**src/rtl/div_unit_32.sv**
```systemverilog
// div_unit_32 -- iterative 32-bit signed/unsigned divider.
//
// One restoring shift-subtract step per clock on operand magnitudes, with a
// final sign-fix cycle. A normal divide takes 34 edges from the accepting
// edge to a visible done pulse. A divide by zero finishes after one edge.
// The results hold until the next completion or a reset.
//
// Optional feature macro: DIV_EARLY_OUT_EN
//   When it is defined, a divide whose divisor magnitude exceeds the dividend
//   magnitude skips the iteration and finishes after one edge with
//   quotient = 0 and remainder = a.
module div_unit_32 (
  input  logic        Clk,
  input  logic        Rst,
  input  logic        start,
  input  logic        is_signed,
  input  logic [31:0] a,
  input  logic [31:0] b,
  output logic        busy,
  output logic        done,
  output logic [31:0] quotient,
  output logic [31:0] remainder,
  output logic        div_by_zero
);

  typedef enum logic [2:0] {
    S_IDLE = 3'd0,
    S_PREP = 3'd1,
    S_RUN  = 3'd2,
    S_FIX  = 3'd3,
    S_DONE = 3'd4
  } state_t;

  state_t      state_r;
  state_t      state_s;

  // Operands captured at the accepting edge.
  logic [31:0] a_r;
  logic [31:0] b_r;
  logic        signed_r;

  // Iteration datapath.
  logic [31:0] mag_b_r;   // divisor magnitude
  logic [31:0] quo_r;     // dividend bits shift out, quotient bits shift in
  logic [31:0] rem_r;     // partial remainder (always < divisor magnitude)
  logic        neg_q_r;   // quotient must be negated at the end
  logic        neg_r_r;   // remainder must be negated at the end
  logic [5:0]  cnt_r;

  // Registered outputs.
  logic        busy_r;
  logic        done_r;
  logic [31:0] quotient_r;
  logic [31:0] remainder_r;
  logic        dbz_r;

  // Combinational helpers.
  logic [31:0] mag_a_s;
  logic [31:0] mag_b_s;
  logic        b_zero_s;
  logic        early_s;
  logic [32:0] shift_s;
  logic [33:0] trial_s;
  logic        fits_s;
  logic        last_step_s;

  // Magnitude of a value. This is the two's-complement absolute value when sgn
  // is set. 0x80000000 maps to itself, which is the correct unsigned magnitude.
  function automatic logic [31:0] mag_of(input logic [31:0] v, input logic sgn);
    logic [31:0] res;
    if (sgn && v[31]) begin
      res = ~v + 32'd1;
    end else begin
      res = v;
    end
    return res;
  endfunction

  // Conditionally negate a magnitude back into two's-complement form.
  function automatic logic [31:0] apply_sign(input logic [31:0] v, input logic neg);
    logic [31:0] res;
    if (neg) begin
      res = ~v + 32'd1;
    end else begin
      res = v;
    end
    return res;
  endfunction

  // Operand magnitudes, zero-divisor detect and one restoring-step trial subtract.
  always_comb begin
    mag_a_s     = mag_of(a_r, signed_r);
    mag_b_s     = mag_of(b_r, signed_r);
    b_zero_s    = (b_r == 32'd0);
    // The partial remainder shifts left and takes the next dividend bit. That
    // gives a 33-bit value, so divisors >= 0x80000000 still compare correctly.
    shift_s     = {rem_r, quo_r[31]};
    trial_s     = {1'b0, shift_s} - {2'b00, mag_b_r};
    // The subtraction is accepted only when there is no borrow. The result
    // then fits back into the 32-bit partial remainder.
    fits_s      = (trial_s[33:32] == 2'b00);
    last_step_s = (cnt_r == 6'd31);
`ifdef DIV_EARLY_OUT_EN
    early_s     = (!b_zero_s) && (mag_b_s > mag_a_s);
`else
    early_s     = 1'b0;
`endif
  end

  // State register with synchronous reset.
  always_ff @(posedge Clk) begin
    if (Rst) begin
      state_r <= S_IDLE;
    end else begin
      state_r <= state_s;
    end
  end

  // Next-state decode.
  always_comb begin
    state_s = state_r;
    case (state_r)
      S_IDLE: begin
        if (start) begin
          state_s = S_PREP;
        end else begin
          state_s = S_IDLE;
        end
      end
      S_PREP: begin
        if (b_zero_s || early_s) begin
          state_s = S_DONE;
        end else begin
          state_s = S_RUN;
        end
      end
      S_RUN: begin
        if (last_step_s) begin
          state_s = S_FIX;
        end else begin
          state_s = S_RUN;
        end
      end
      S_FIX: begin
        state_s = S_DONE;
      end
      S_DONE: begin
        state_s = S_IDLE;
      end
      default: begin
        state_s = S_IDLE;
      end
    endcase
  end

  // Operand capture, iteration datapath and result registers.
  always_ff @(posedge Clk) begin
    if (Rst) begin
      a_r         <= 32'd0;
      b_r         <= 32'd0;
      signed_r    <= 1'b0;
      mag_b_r     <= 32'd0;
      quo_r       <= 32'd0;
      rem_r       <= 32'd0;
      neg_q_r     <= 1'b0;
      neg_r_r     <= 1'b0;
      cnt_r       <= 6'd0;
      quotient_r  <= 32'd0;
      remainder_r <= 32'd0;
      dbz_r       <= 1'b0;
    end else begin
      case (state_r)
        S_IDLE: begin
          if (start) begin
            a_r      <= a;
            b_r      <= b;
            signed_r <= is_signed;
          end else begin
            a_r      <= a_r;
            b_r      <= b_r;
            signed_r <= signed_r;
          end
        end
        S_PREP: begin
          quo_r   <= mag_a_s;
          mag_b_r <= mag_b_s;
          rem_r   <= 32'd0;
          neg_q_r <= signed_r & (a_r[31] ^ b_r[31]);
          neg_r_r <= signed_r & a_r[31];
          cnt_r   <= 6'd0;
          if (b_zero_s) begin
            quotient_r  <= 32'hFFFF_FFFF;
            remainder_r <= a_r;
            dbz_r       <= 1'b1;
          end else if (early_s) begin
            quotient_r  <= 32'd0;
            remainder_r <= a_r;
            dbz_r       <= 1'b0;
          end else begin
            quotient_r  <= quotient_r;
            remainder_r <= remainder_r;
            dbz_r       <= dbz_r;
          end
        end
        S_RUN: begin
          if (fits_s) begin
            rem_r <= trial_s[31:0];
            quo_r <= {quo_r[30:0], 1'b1};
          end else begin
            rem_r <= shift_s[31:0];
            quo_r <= {quo_r[30:0], 1'b0};
          end
          cnt_r <= cnt_r + 6'd1;
        end
        S_FIX: begin
          quotient_r  <= apply_sign(quo_r, neg_q_r);
          remainder_r <= apply_sign(rem_r, neg_r_r);
          dbz_r       <= 1'b0;
        end
        S_DONE: begin
          quotient_r  <= quotient_r;
          remainder_r <= remainder_r;
          dbz_r       <= dbz_r;
        end
        default: begin
          quotient_r  <= quotient_r;
          remainder_r <= remainder_r;
          dbz_r       <= dbz_r;
        end
      endcase
    end
  end

  // busy/done are registered from the next state so they line up with it.
  always_ff @(posedge Clk) begin
    if (Rst) begin
      busy_r <= 1'b0;
      done_r <= 1'b0;
    end else begin
      busy_r <= (state_s != S_IDLE);
      done_r <= (state_s == S_DONE);
    end
  end

  assign busy        = busy_r;
  assign done        = done_r;
  assign quotient    = quotient_r;
  assign remainder   = remainder_r;
  assign div_by_zero = dbz_r;

endmodule

```
**config.mk**
```make
export PLATFORM = asap7
export DESIGN_NAME = div_unit_32
export DESIGN_NICKNAME = d
export VERILOG_FILES = /design/src/rtl/div_unit_32.sv
export SDC_FILE = /design/constraint.sdc
export NUM_CORES = 1
export LEC_CHECK = 0
export BUFFER_PORTS_ARGS = -buffer_cell BUFx2_ASAP7_75t_R
export CAP_MARGIN = 40
export CELL_PAD_IN_SITES_DETAIL_PLACEMENT = 0
export CELL_PAD_IN_SITES_GLOBAL_PLACEMENT = 1
export CORE_MARGIN = 1.2
export CORE_UTILIZATION = 45
export CORNER = BC
export DETAILED_ROUTE_END_ITERATION = 10
export PLACE_DENSITY_LB_ADDON = 0.1
export SYNTH_ARGS = -nofsm -noshare
export SYNTH_HDL_FRONTEND = slang
export SYNTH_SLANG_ARGS = --single-unit
```
**constraint.sdc**
```tcl
# times in ps, capacitances in fF
create_clock -name Clk -period 940 [get_ports Clk]
set_input_delay 141 -clock Clk [delete_from_list [all_inputs] [get_ports Clk]]
set_output_delay 141 -clock Clk [all_outputs]
set_load 1 [all_outputs]
```
Yosys cells after proc, flatten, opt, wreduce, memory -nomap -nowiden
Index checks and enable logic that the tools add are counted.
- equal/unequal tests: 6
- add/sub/neg operators: 6
- bitwise operators: 7
- reduce and logical (&&, ||, !) cells: 10
- multiplexer cells: 19
- operators by type and width (operator ; count):
    case mux 32 bit (2 select lines) ; 4
    two-way mux 32 bit ; 7
    adder 32 x 1 -> 32 bit, second input constant ; 4
    inverter 32 bit ; 4
    subtractor 33 x 32 -> 34 bit ; 1
    logical NOT 32 bit ; 1
    case mux 3 bit (4 select lines) ; 1
    case mux 6 bit (2 select lines) ; 1
    adder 6 x 1 -> 6 bit, second input constant ; 1
    == test 3 x 2 -> 1 bit, second input constant ; 2
    == test 6 x 5 -> 1 bit, second input constant ; 1
    two-way mux 1 bit ; 4
    AND reduction 2 bit ; 2
    nonzero test 2 bit ; 2
    == test 3 x 1 -> 1 bit, second input constant ; 1
    == test 3 bit, second input constant ; 1
    logical NOT 3 bit ; 1
    two-way mux 3 bit ; 1
    nonzero test 3 bit ; 1
    bitwise AND 1 bit ; 2
    logical AND 1 bit ; 2
    logical NOT 2 bit ; 1
    != test 2 bit, second input constant ; 1
    case mux 1 bit (2 select lines) ; 1
    bitwise XOR 1 bit ; 1
- input bits: 68
- logic and storage cells: 63
- output and inout bits: 67
- register bits: 239

Longest topological paths before layout
Gate-level depths: netlist of run 1.
- depth in word-level cells: 4
- mapped depth: 12
- depth with buffers taken out: 11

Least setup slack after synthesis of run 1
No wires, ideal clock.
- path kind: register to register
- start point: reg quo_r[31]
- end point: reg rem_r[29]
- slack: 620.0 ps
- cell stages (with the launch flop): 13
- setup time: 15.3 ps
- period minus slack after synthesis: 320.0 ps
- arrival: 304.7 ps
- cells stage by stage: DFFHQNx1 BUFx2 AND2x2 FAx1 MAJx2 OA211x2 OA21x2 NOR3x2 OAI21x1 XNOR2x2 BUFx6f OR5x1 NAND2x1
- word-level cells in the longest chain between the ends: 4
- RTL lines (what ; line ; source):
    start: declaration ; 44 ; logic [31:0] quo_r;
    start signal: assignment ; 185 ; quo_r <= mag_a_s;
    start signal: assignment ; 208 ; quo_r <= {quo_r[30:0], 1'b1};
    start signal: assignment ; 211 ; quo_r <= {quo_r[30:0], 1'b0};
    subtractor 33 x 32 -> 34 bit * ; 98 ; trial_s = {1'b0, shift_s} - {2'b00, mag_b_r};
    logical NOT 2 bit ; 101 ; fits_s = (trial_s[33:32] == 2'b00);
    two-way mux 32 bit * ; 206 ; if (fits_s) begin
    case mux 32 bit (2 select lines) * ; 172 ; case (state_r)
    end signal: assignment ; 207 ; rem_r <= trial_s[31:0];
    end signal: assignment ; 210 ; rem_r <= shift_s[31:0];
    end: declaration ; 45 ; logic [31:0] rem_r;
Mark *: on every way between the ends. The rest lies on a longest branch, timed or not.
A chain may end at the register's enable or synchronous reset.

Worst setup path in the final report of run 1
- start point: reg quo_r[31]
- end point: reg rem_r[9]
The elaborated chain is that of the path after synthesis.

==> out/metrics.yaml, run 1 <==
layout_common_cells: "DFFHQNx1, INVx1, AO21x1, XNOR2x2, BUFx2"
path_cells: "AND2x2, FAx1, MAJx2, OA211x2, OA21x2, NOR3x2, OAI21x1, XNOR2x2, OR3x1, AO32x1"
netlist_instances: 1757
fin_skew_ps: 8.85
cts_root_buffer: "BUFx8"
nNetsFinal: 1851
power_frac_comb_pct: 38.0
switching_share_pct: 32.9
drtPass1Iterations: 4
wl_per_cell_um: 2.65
place_hpwl_mm: 3.82
hold_viol: 0
remaining_drc_errors: 0
critical_path.max_stage_delay_ps: 62
placed_cell_area_sq_um: 232
ios: 135
drv_cap: 0
vias: 16100
yosysSeqAreaShare_pct: 30.8
port_buffers: 134
diodes: 0
dieArea_sq_um: 614
syn_nets: 1826
start_util_pct: 45.7
p_clk_share_pct: 26.2
die_h_um: 24.8
internal_power_mw: 0.863
holdWs_ps: 36.2
grt_max_degree: 86
fin_crit_ps: 403
leakagePower_nw: 165
slowest_stage: "XNOR2x2"
ys_types: 47
synth_ff_type: "DFFHQNx1"
reg2reg_from: "quo_r[31]"
rsz0062_at_grt: "no"
hold_start: "remainder[11]"
dp.cells: 1928
die_w_um: 24.8
viasPerCell: 8.22
peakVddDrop_mv: 2.03
gp_congestion: 0.552
crit_family: "compound AO/OA/AOI/OAI gates"
detailedRoute.firstIterationViolations: 423
startpoint: "quo_r[31]"
grt_pass1_vias: 14100
start_kind: "register"
num_rows: 82
p_sw_mw: 0.423
postCtsSetupBuffers: 0
slew_headroom_pct: 42.4
p_per_area_nw_per_um2: 5390
cts_tree: "done"
yosys_warnings: 1
fin_cells: 1955
ctsLongestPathBuffers: 3
clkSlewWorstSetupHoldPaths_ps: 15
cts_buffers: 15
numClockSinks: 238
yosys.area.top_type: "DFFHQNx1"
crit_buf_inv: 0
fin_tns_setup_ps: 0
layout_commonest_cell: "DFFHQNx1"
async_flop_share_pct: 0
ys_ff_latch: 238
ant_nets: 0
critPathKind: "reg2reg"
cp-end-kind: "register"
hp-class: "reg2reg"
area_growth_pct: 5.79
pwr-share-seq_pct: 35.8
status: "finished clean"
finalSetupViolations: 0
min_period_over_period_pct: 42.9
cp_max_fo: 41
netlist_area_sq_um: 226
overflow: 0
clock_latency_ps: 68
worst_pin_slew_ps: 184
track_usage_pct: 9.80
final_max_slew_viol_count: 0
synthDominantCellAreaShare_pct: 30.8
grt_pass1_wl_mm: 7.84
drive_above_1_share_pct: 38.4
wirelength_mm: 5.17
postCtsHoldBufs: 0
syn_area_per_cell_sq_um: 0.128
post_cts_resized: 0
h-tree-depth: 1
design_area_sq_um: 239
cp_data_required_time_ps: 1001
coreArea_sq_um: 494
synth_top_cells_by_area: "DFFHQNx1, XNOR2x2, OA211x2"
fmax_ghz: 2.48
cp.arrival_ps: 465
## state kept, by name (all words and copies together) (netlist names)
name	count
a_r	32
mag_b_r	32
neg_q_r	1
neg_r_r	1
quotient	32
div_by_zero	1
remainder	32
signed_r	1
b_r	32
quo_r	32
cnt_r	6
state_r	3
busy	1
rem_r	32
## synthesized netlist by cell type (all sizes together) (2+ instances only)
cell and number:
AOI211 5, OR3 50, AND5 14, OAI21 41, AOI21 41, AO31 4, NAND2 115, AO211 2
AND4 28, OA31 2, AOI221 3, MAJ 12, XOR2 35, OR2 41, OA211 116, AOI22 2
OA21 25, OA22 2, BUF 141, OR4 3, DFFHQN 238, AO221 67, AO21 144, OA33 5
INV 164, AO32 33, OAI22 32, AND2 114, XNOR2 140, AO22 15, NOR2 41, AND3 77
## power by group through the flow
stage | sequential [mW] | clock [mW] | combinational, mW
2_1_floorplan | 0.455 | 0 | 0.452
3_3_place_gp | 0.474 | 0 | 0.482
3_5_place_dp | 0.473 | 0 | 0.485
4_1_cts | 0.462 | 0.340 | 0.487
5_1_grt | 0.463 | 0.351 | 0.508
6_report | 0.461 | 0.337 | 0.488
## through the flow
| stage | worst slack [ps] | utilization, % | total power, mW |
|---|---|---|---|
| CTS | 543 | 48.3 | 1.29 |
| detailed placement | 514 | 46.9 | 0.958 |
| floorplan | 620 | - | 0.907 |
| global route | 526 | 48.3 | 1.32 |
| global placement | 517 | 46.6 | 0.956 |
| finish | 537 | 48.3 | 1.29 |
## kinds of logic (layout without fill, tap and decap cells)
logic type,Yosys count,in the layout,share of synthesized area [%]
AOI/OAI and AO/OA,541,541,28.2
xor gates and xnor gates,175,175,12.5
adders and majority gates,13,13,0.789
buffers and inverters,305,339,7.96
DFF,238,238,30.8
and+or+nand+nor,485,485,19.8
## final cells by class
class | count | area [sq um]
clock buffers | 23 | 6.30
clock inverters | 3 | 0.292
fillers | 2603 | 255
inverters | 164 | 7.22
multi-input cells | 1214 | 138
flip-flops and latches | 238 | 69.4
well taps | 164 | 4.78
repair buffers | 149 | 12.4
## layer usage
layer	wire, um	vias up	part of all wire (%)	track usage (%)
M7	0	-	0	0
M3	2400	675	46	18.6
M2	2370	9105	46	26.0
M6	0	0	0	0
M5	100	0	1.9	1.42
M4	302	92	5.8	1.62
M1	-	6207	-	-
## worst paths after layout
kind | depth (start not counted) | slack (ps) | to
min | 1 | 36 | remainder[11]
max reg2reg | 10 | 537 | rem_r[9]
min reg2reg | 1 | 36 | remainder[11]
max | 10 | 537 | rem_r[9]
(Power assumes the default switching activity.)
==> run 2: changes to the inputs <==
--- a/config.mk
+++ b/config.mk
@@ -10,7 +10,7 @@
 export CELL_PAD_IN_SITES_DETAIL_PLACEMENT = 0
 export CELL_PAD_IN_SITES_GLOBAL_PLACEMENT = 1
 export CORE_MARGIN = 1.2
-export CORE_UTILIZATION = 45
+export CORE_UTILIZATION = 44
 export CORNER = BC
 export DETAILED_ROUTE_END_ITERATION = 10
 export PLACE_DENSITY_LB_ADDON = 0.1
==> constraint.sdc (replaced) <==
# times in ps, capacitances in fF
create_clock -name Clk -period 350 [get_ports Clk]
set_input_delay 52.5 -clock Clk [delete_from_list [all_inputs] [get_ports Clk]]
set_output_delay 52.5 -clock Clk [all_outputs]
set_load 1 [all_outputs]
==> out/metrics.yaml, run 2 (synthesis gave the netlist of run 1 again) <==
status: "finished clean"  # unchanged
port_buffers: 134  # unchanged
crit_family: "simple AND/OR/NAND/NOR gates"  # was compound AO/OA/AOI/OAI gates
dieArea_sq_um: 627  # was 614 sq um
diodes: 0  # unchanged
crit_top_cell: "AND5x2"
placed_cell_area_sq_um: 234  # was 232 sq um
fin_crit_ps: 332  # was 403 ps
viasPerCell: 8.14  # was 8.22
fin_cells: 1993  # was 1955
start_kind: "register"  # unchanged
drv_cap: 0  # unchanged
cts_buffers: 15  # unchanged
wl_per_cell_um: 2.70  # was 2.65 um
post_cts_resized: 0  # unchanged
cp_data_required_time_ps: 400  # was 1001 ps
fin_skew_ps: 7.40  # was 8.85 ps
fmax_ghz: 3.01  # was 2.48 GHz
drive_above_1_share_pct: 39.6  # was 38.4%
final_max_slew_viol_count: 0  # unchanged
slew_headroom_pct: 39.9  # was 42.4%
hold_viol: 0  # unchanged
die_h_um: 25.0  # was 24.8 um
p_per_area_nw_per_um2: 14600  # was 5390 nW/um^2
ctsLongestPathBuffers: 3  # unchanged
start_util_pct: 44.6  # was 45.7%
design_area_sq_um: 241  # was 239 sq um
clock_latency_ps: 67  # was 68 ps
peakVddDrop_mv: 5.49  # was 2.03 mV
overflow: 0  # unchanged
leakagePower_nw: 168  # was 165 nW
die_w_um: 25.0  # was 24.8 um
min_period_over_period_pct: 94.9  # was 42.9%
nNetsFinal: 1888  # was 1851
cp.arrival_ps: 382  # was 465 ps
layout_commonest_cell: "DFFHQNx1"  # unchanged
hold_start: "b[5]"  # was remainder[11]
cp-end-kind: "register"  # unchanged
h-tree-depth: 1  # unchanged
num_rows: 83  # was 82
dp.cells: 1968  # was 1928
coreArea_sq_um: 506  # was 494 sq um
fin_tns_setup_ps: 0  # unchanged
place_hpwl_mm: 4.05  # was 3.82 mm
ios: 135  # unchanged
grt_pass1_wl_mm: 8.08  # was 7.84 mm
finalPower_mw: 3.52  # was 1.29 mW
startpoint: "b_r[3]"  # was quo_r[31]
path_cells: "AND5x2, AND5x2, AND5x2, AND2x2, AND5x2, AOI21x1, BUFx6f, AO221x1, AOI21x1"  # was AND2x2, FAx1, MAJx2, OA211x2, OA21x2, NOR3x2, OAI21x1, XNOR2x2, OR3x1, AO32x1
critical_path.max_stage_delay_ps: 49  # was 62 ps
cts_tree: "done"  # unchanged
seqCellArea_sq_um: 69.4  # unchanged
postCtsHoldBufs: 0  # unchanged
reg2reg_from: "b_r[3]"  # was quo_r[31]
hp-class: "in2reg"  # was reg2reg
track_usage_pct: 10.0  # was 9.80%
cp_max_fo: 27  # was 41
fillers: 2660  # was 2603
grt_pass1_vias: 14300  # was 14100
critPathKind: "reg2reg"  # unchanged
vias: 16200  # was 16100
clkSlewWorstSetupHoldPaths_ps: 15  # about the same
gp_congestion: 0.583  # was 0.552
area_growth_pct: 7.06  # was 5.79%
grt_max_degree: 91  # was 86
numClockSinks: 238  # unchanged
multi_input_area_sq_um: 138  # unchanged
cts_root_buffer: "BUFx8"  # unchanged
layout_common_cells: "DFFHQNx1, INVx1, AO21x1, XNOR2x2, BUFx2"  # unchanged
ant_nets: 0  # unchanged
worst_pin_slew_ps: 192  # was 184 ps
detailedRoute.firstIterationViolations: 512  # was 423
wirelength_mm: 5.37  # was 5.17 mm
remaining_drc_errors: 0  # unchanged
slowest_stage: "DFFHQNx1"  # was XNOR2x2
postCtsSetupBuffers: 0  # unchanged
finalSetupViolations: 0  # unchanged
drtPass1Iterations: 4  # unchanged
rsz0062_at_grt: "no"  # unchanged
crit_buf_inv: 1  # was 0
-- run 2: changes by cell type in the layout (fill, tap and decap cells not counted), moves of 2 or more --
cell	change
BUFx24	+2
BUFx3	+37
BUFx12	-2
BUFx12f	-2
BUFx6f	+6
BUFx4f	-2
BUFx16f	-4
-- run 2: metal layers --
metal  GRT usage (%)  wire length (um)
M7                 0                 0
M4              2.08               403
M3              18.9              2460
M5              1.38               100
M6                 0                 2
M2              26.5              2410
-- run 2: power breakdown --
part           switching, mW  internal (mW)  leakage, nW
logic                  0.658          0.693          122
clock network          0.402          0.542         6.87
registers             0.0999           1.12         38.9
total                   1.16           2.36          168
-- run 2: stage by stage --
stage          utilization, %  worst slack (ps)  hold WS, ps
3_5_place_dp             46.3              28.2         36.5
6_report                 47.7              17.8         4.67
2_1_floorplan               -              30.0         35.1
5_1_grt                  47.7              13.0         1.25
3_3_place_gp             46.3              30.2         36.2
4_1_cts                  47.7              24.4       0.0972
-- run 2: final cells by class --
| cell class | instances | area share, % |
|---|---|---|
| multi-input combinational | 1214 | 57.2 |
| sequential | 238 | 28.7 |
| timing repair buffer | 186 | 6.10 |
| inverter | 164 | 2.99 |
| clock buffer | 22 | 2.71 |
| tap | 166 | 2.00 |
| clock inverter | 3 | 0.223 |
-- run 2: path summary, 6_finish.rpt --
kind / to / slack (ps) / cells past startpoint
worst min register to register: remainder[9] / 36 / 1
worst max register to register: remainder[18] / 18 / 9
worst max-delay path: remainder[18] / 18 / 9
worst min-delay path: b_r[5] / 5 / 2
==> run 3: changes to the inputs <==
--- a/config.mk
+++ b/config.mk
@@ -7,10 +7,10 @@
 export LEC_CHECK = 0
 export BUFFER_PORTS_ARGS = -buffer_cell BUFx2_ASAP7_75t_R
 export CAP_MARGIN = 40
-export CELL_PAD_IN_SITES_DETAIL_PLACEMENT = 0
-export CELL_PAD_IN_SITES_GLOBAL_PLACEMENT = 1
+export CELL_PAD_IN_SITES_DETAIL_PLACEMENT = 1
+export CELL_PAD_IN_SITES_GLOBAL_PLACEMENT = 2
 export CORE_MARGIN = 1.2
-export CORE_UTILIZATION = 44
+export CORE_UTILIZATION = 37
 export CORNER = BC
 export DETAILED_ROUTE_END_ITERATION = 10
 export PLACE_DENSITY_LB_ADDON = 0.1
==> out/metrics.yaml, run 3 (synthesis gave the netlist of run 1 again) <==
dieArea_sq_um: 734  # was 627 sq um
finalSetupViolations: 0  # unchanged
num_rows: 90  # was 83
grt_max_degree: 96  # was 91
die_w_um: 27.1  # was 25.0 um
crit_family: "simple AND/OR/NAND/NOR gates"  # unchanged
ios: 135  # unchanged
worst_pin_slew_ps: 197  # was 192 ps
fin_skew_ps: 6.68  # was 7.40 ps
postCtsSetupBuffers: 0  # unchanged
post-place-ws_ps: 24.5  # was 28.2 ps
multi_input_area_sq_um: 138  # unchanged
drtPass1Iterations: 4  # unchanged
min_period_over_period_pct: 97.2  # was 94.9%
diodes: 0  # unchanged
viasPerCell: 8.05  # was 8.14
detailedRoute.firstIterationViolations: 412  # was 512
area_growth_pct: 8.11  # was 7.06%
wirelength_mm: 5.87  # was 5.37 mm
hold_start: "a[16]"  # was b[5]
path_cells: "AND5x2, AND5x2, AND5x2, AND2x2, AND5x2, AOI21x1, BUFx6f, AO221x1, AOI21x1"  # unchanged
hp-class: "in2reg"  # unchanged
leakagePower_nw: 170  # was 168 nW
fin_crit_ps: 340  # was 332 ps
fin_ws_ps: 9.86  # was 17.8 ps
critical_path.max_stage_delay_ps: 49  # about the same
cp_data_required_time_ps: 403  # was 400 ps
coreArea_sq_um: 598  # was 506 sq um
cp-end-kind: "register"  # unchanged
status: "finished clean"  # unchanged
port_buffers: 134  # unchanged
cts_tree: "done"  # unchanged
layout_common_cells: "DFFHQNx1, INVx1, BUFx2, AO21x1, XNOR2x2"  # was DFFHQNx1, INVx1, AO21x1, XNOR2x2, BUFx2
numClockSinks: 238  # unchanged
fin_tns_setup_ps: 0  # unchanged
drv_cap: 0  # unchanged
fmax_ghz: 2.94  # was 3.01 GHz
start_util_pct: 37.7  # was 44.6%
clock_latency_ps: 68  # was 67 ps
slew_headroom_pct: 38.3  # was 39.9%
fin_cells: 2045  # was 1993
finalPower_mw: 3.46  # was 3.52 mW
wl_per_cell_um: 2.87  # was 2.70 um
place_hpwl_mm: 4.49  # was 4.05 mm
cts_root_buffer: "BUFx8"  # unchanged
remaining_drc_errors: 0  # unchanged
layout_commonest_cell: "DFFHQNx1"  # unchanged
grt_pass1_vias: 15100  # was 14300
vias: 16500  # was 16200
ant_nets: 0  # unchanged
h-tree-depth: 1  # unchanged
start_kind: "register"  # unchanged
startpoint: "b_r[2]"  # was b_r[3]
track_usage_pct: 9.34  # was 10.0%
final_max_slew_viol_count: 0  # unchanged
crit_buf_inv: 1  # unchanged
grt_pass1_wl_mm: 8.78  # was 8.08 mm
hold_viol: 0  # unchanged
post_cts_resized: 0  # unchanged
placed_cell_area_sq_um: 236  # was 234 sq um
design_area_sq_um: 244  # was 241 sq um
nNetsFinal: 1924  # was 1888
reg2reg_from: "b_r[2]"  # was b_r[3]
drive_above_1_share_pct: 40.8  # was 39.6%
die_h_um: 27.1  # was 25.0 um
ctsLongestPathBuffers: 3  # unchanged
rsz0062_at_grt: "no"  # unchanged
cts_buffers: 16  # was 15
peakVddDrop_mv: 4.07  # was 5.49 mV
dp.cells: 1999  # was 1968
gp_congestion: 0.579  # was 0.583
cp_max_fo: 29  # was 27
cp.arrival_ps: 393  # was 382 ps
crit_top_cell: "AND5x2"  # unchanged
slowest_stage: "DFFHQNx1"  # unchanged
overflow: 0  # unchanged
fillers: 3638  # was 2660
critPathKind: "reg2reg"  # unchanged
seqCellArea_sq_um: 69.4  # unchanged
clkSlewWorstSetupHoldPaths_ps: 14  # was 15 ps
p_per_area_nw_per_um2: 14200  # was 14600 nW/um^2
-- run 3: final cells by class --
cell class,instances,share of cell area (%)
multi-input combinational,1214,56.7
clock inverter,4,0.257
inverter,164,2.96
sequential,238,28.5
timing repair buffer,221,7.21
tap,180,2.15
clock buffer,24,2.28
-- run 3: worst reg2reg max path, delay by kind of cell (launching register included) --
kind | cells | stage delay [ps]
AND/OR/NAND/NOR | 5 | 161
flip-flops | 1 | 49
buffers and inverters | 1 | 26
AO/OA/AOI/OAI | 3 | 89
-- run 3: path summary, 6_finish.rpt --
kind | endpoint | slack (ps) | cells past startpoint
setup reg to reg | remainder[19] | 10 | 9
setup / recovery | remainder[19] | 10 | 9
hold / removal | a_r[16] | 5 | 2
hold reg to reg | remainder[14] | 36 | 1
-- run 3: stage by stage --
step,util [%],hold WS (ps)
after global routing,40.8,0.00187
after global placement,39.5,36.1
final,40.8,4.78
after floorplan,-,35.1
after CTS,40.5,0.0239
after detailed placement,39.5,36.5
-- run 3: routing by layer --
layer / vias to the layer above / part of all wire [%] / track usage (%) / routed length [um]
M7: - / 0 / 0 / 0
M6: 0 / 0 / 0 / 0
M5: 0 / 2.1 / 1.38 / 122
M4: 102 / 5.2 / 1.49 / 308
M3: 659 / 45 / 17.6 / 2670
M2: 9346 / 47 / 24.9 / 2770
M1: 6354 / - / - / -
-- run 3: timing repair --
action                                  4_1_cts  5_1_grt
hold buffers                                  0       18
endpoints found under the setup margin        0        0
endpoints found under the hold margin         0       18
-- run 3: power breakdown --
group / switching (mW) / internal (mW)
sequential: 0.102 / 1.12
clock: 0.402 / 0.443
combinational: 0.672 / 0.718
total: 1.18 / 2.28
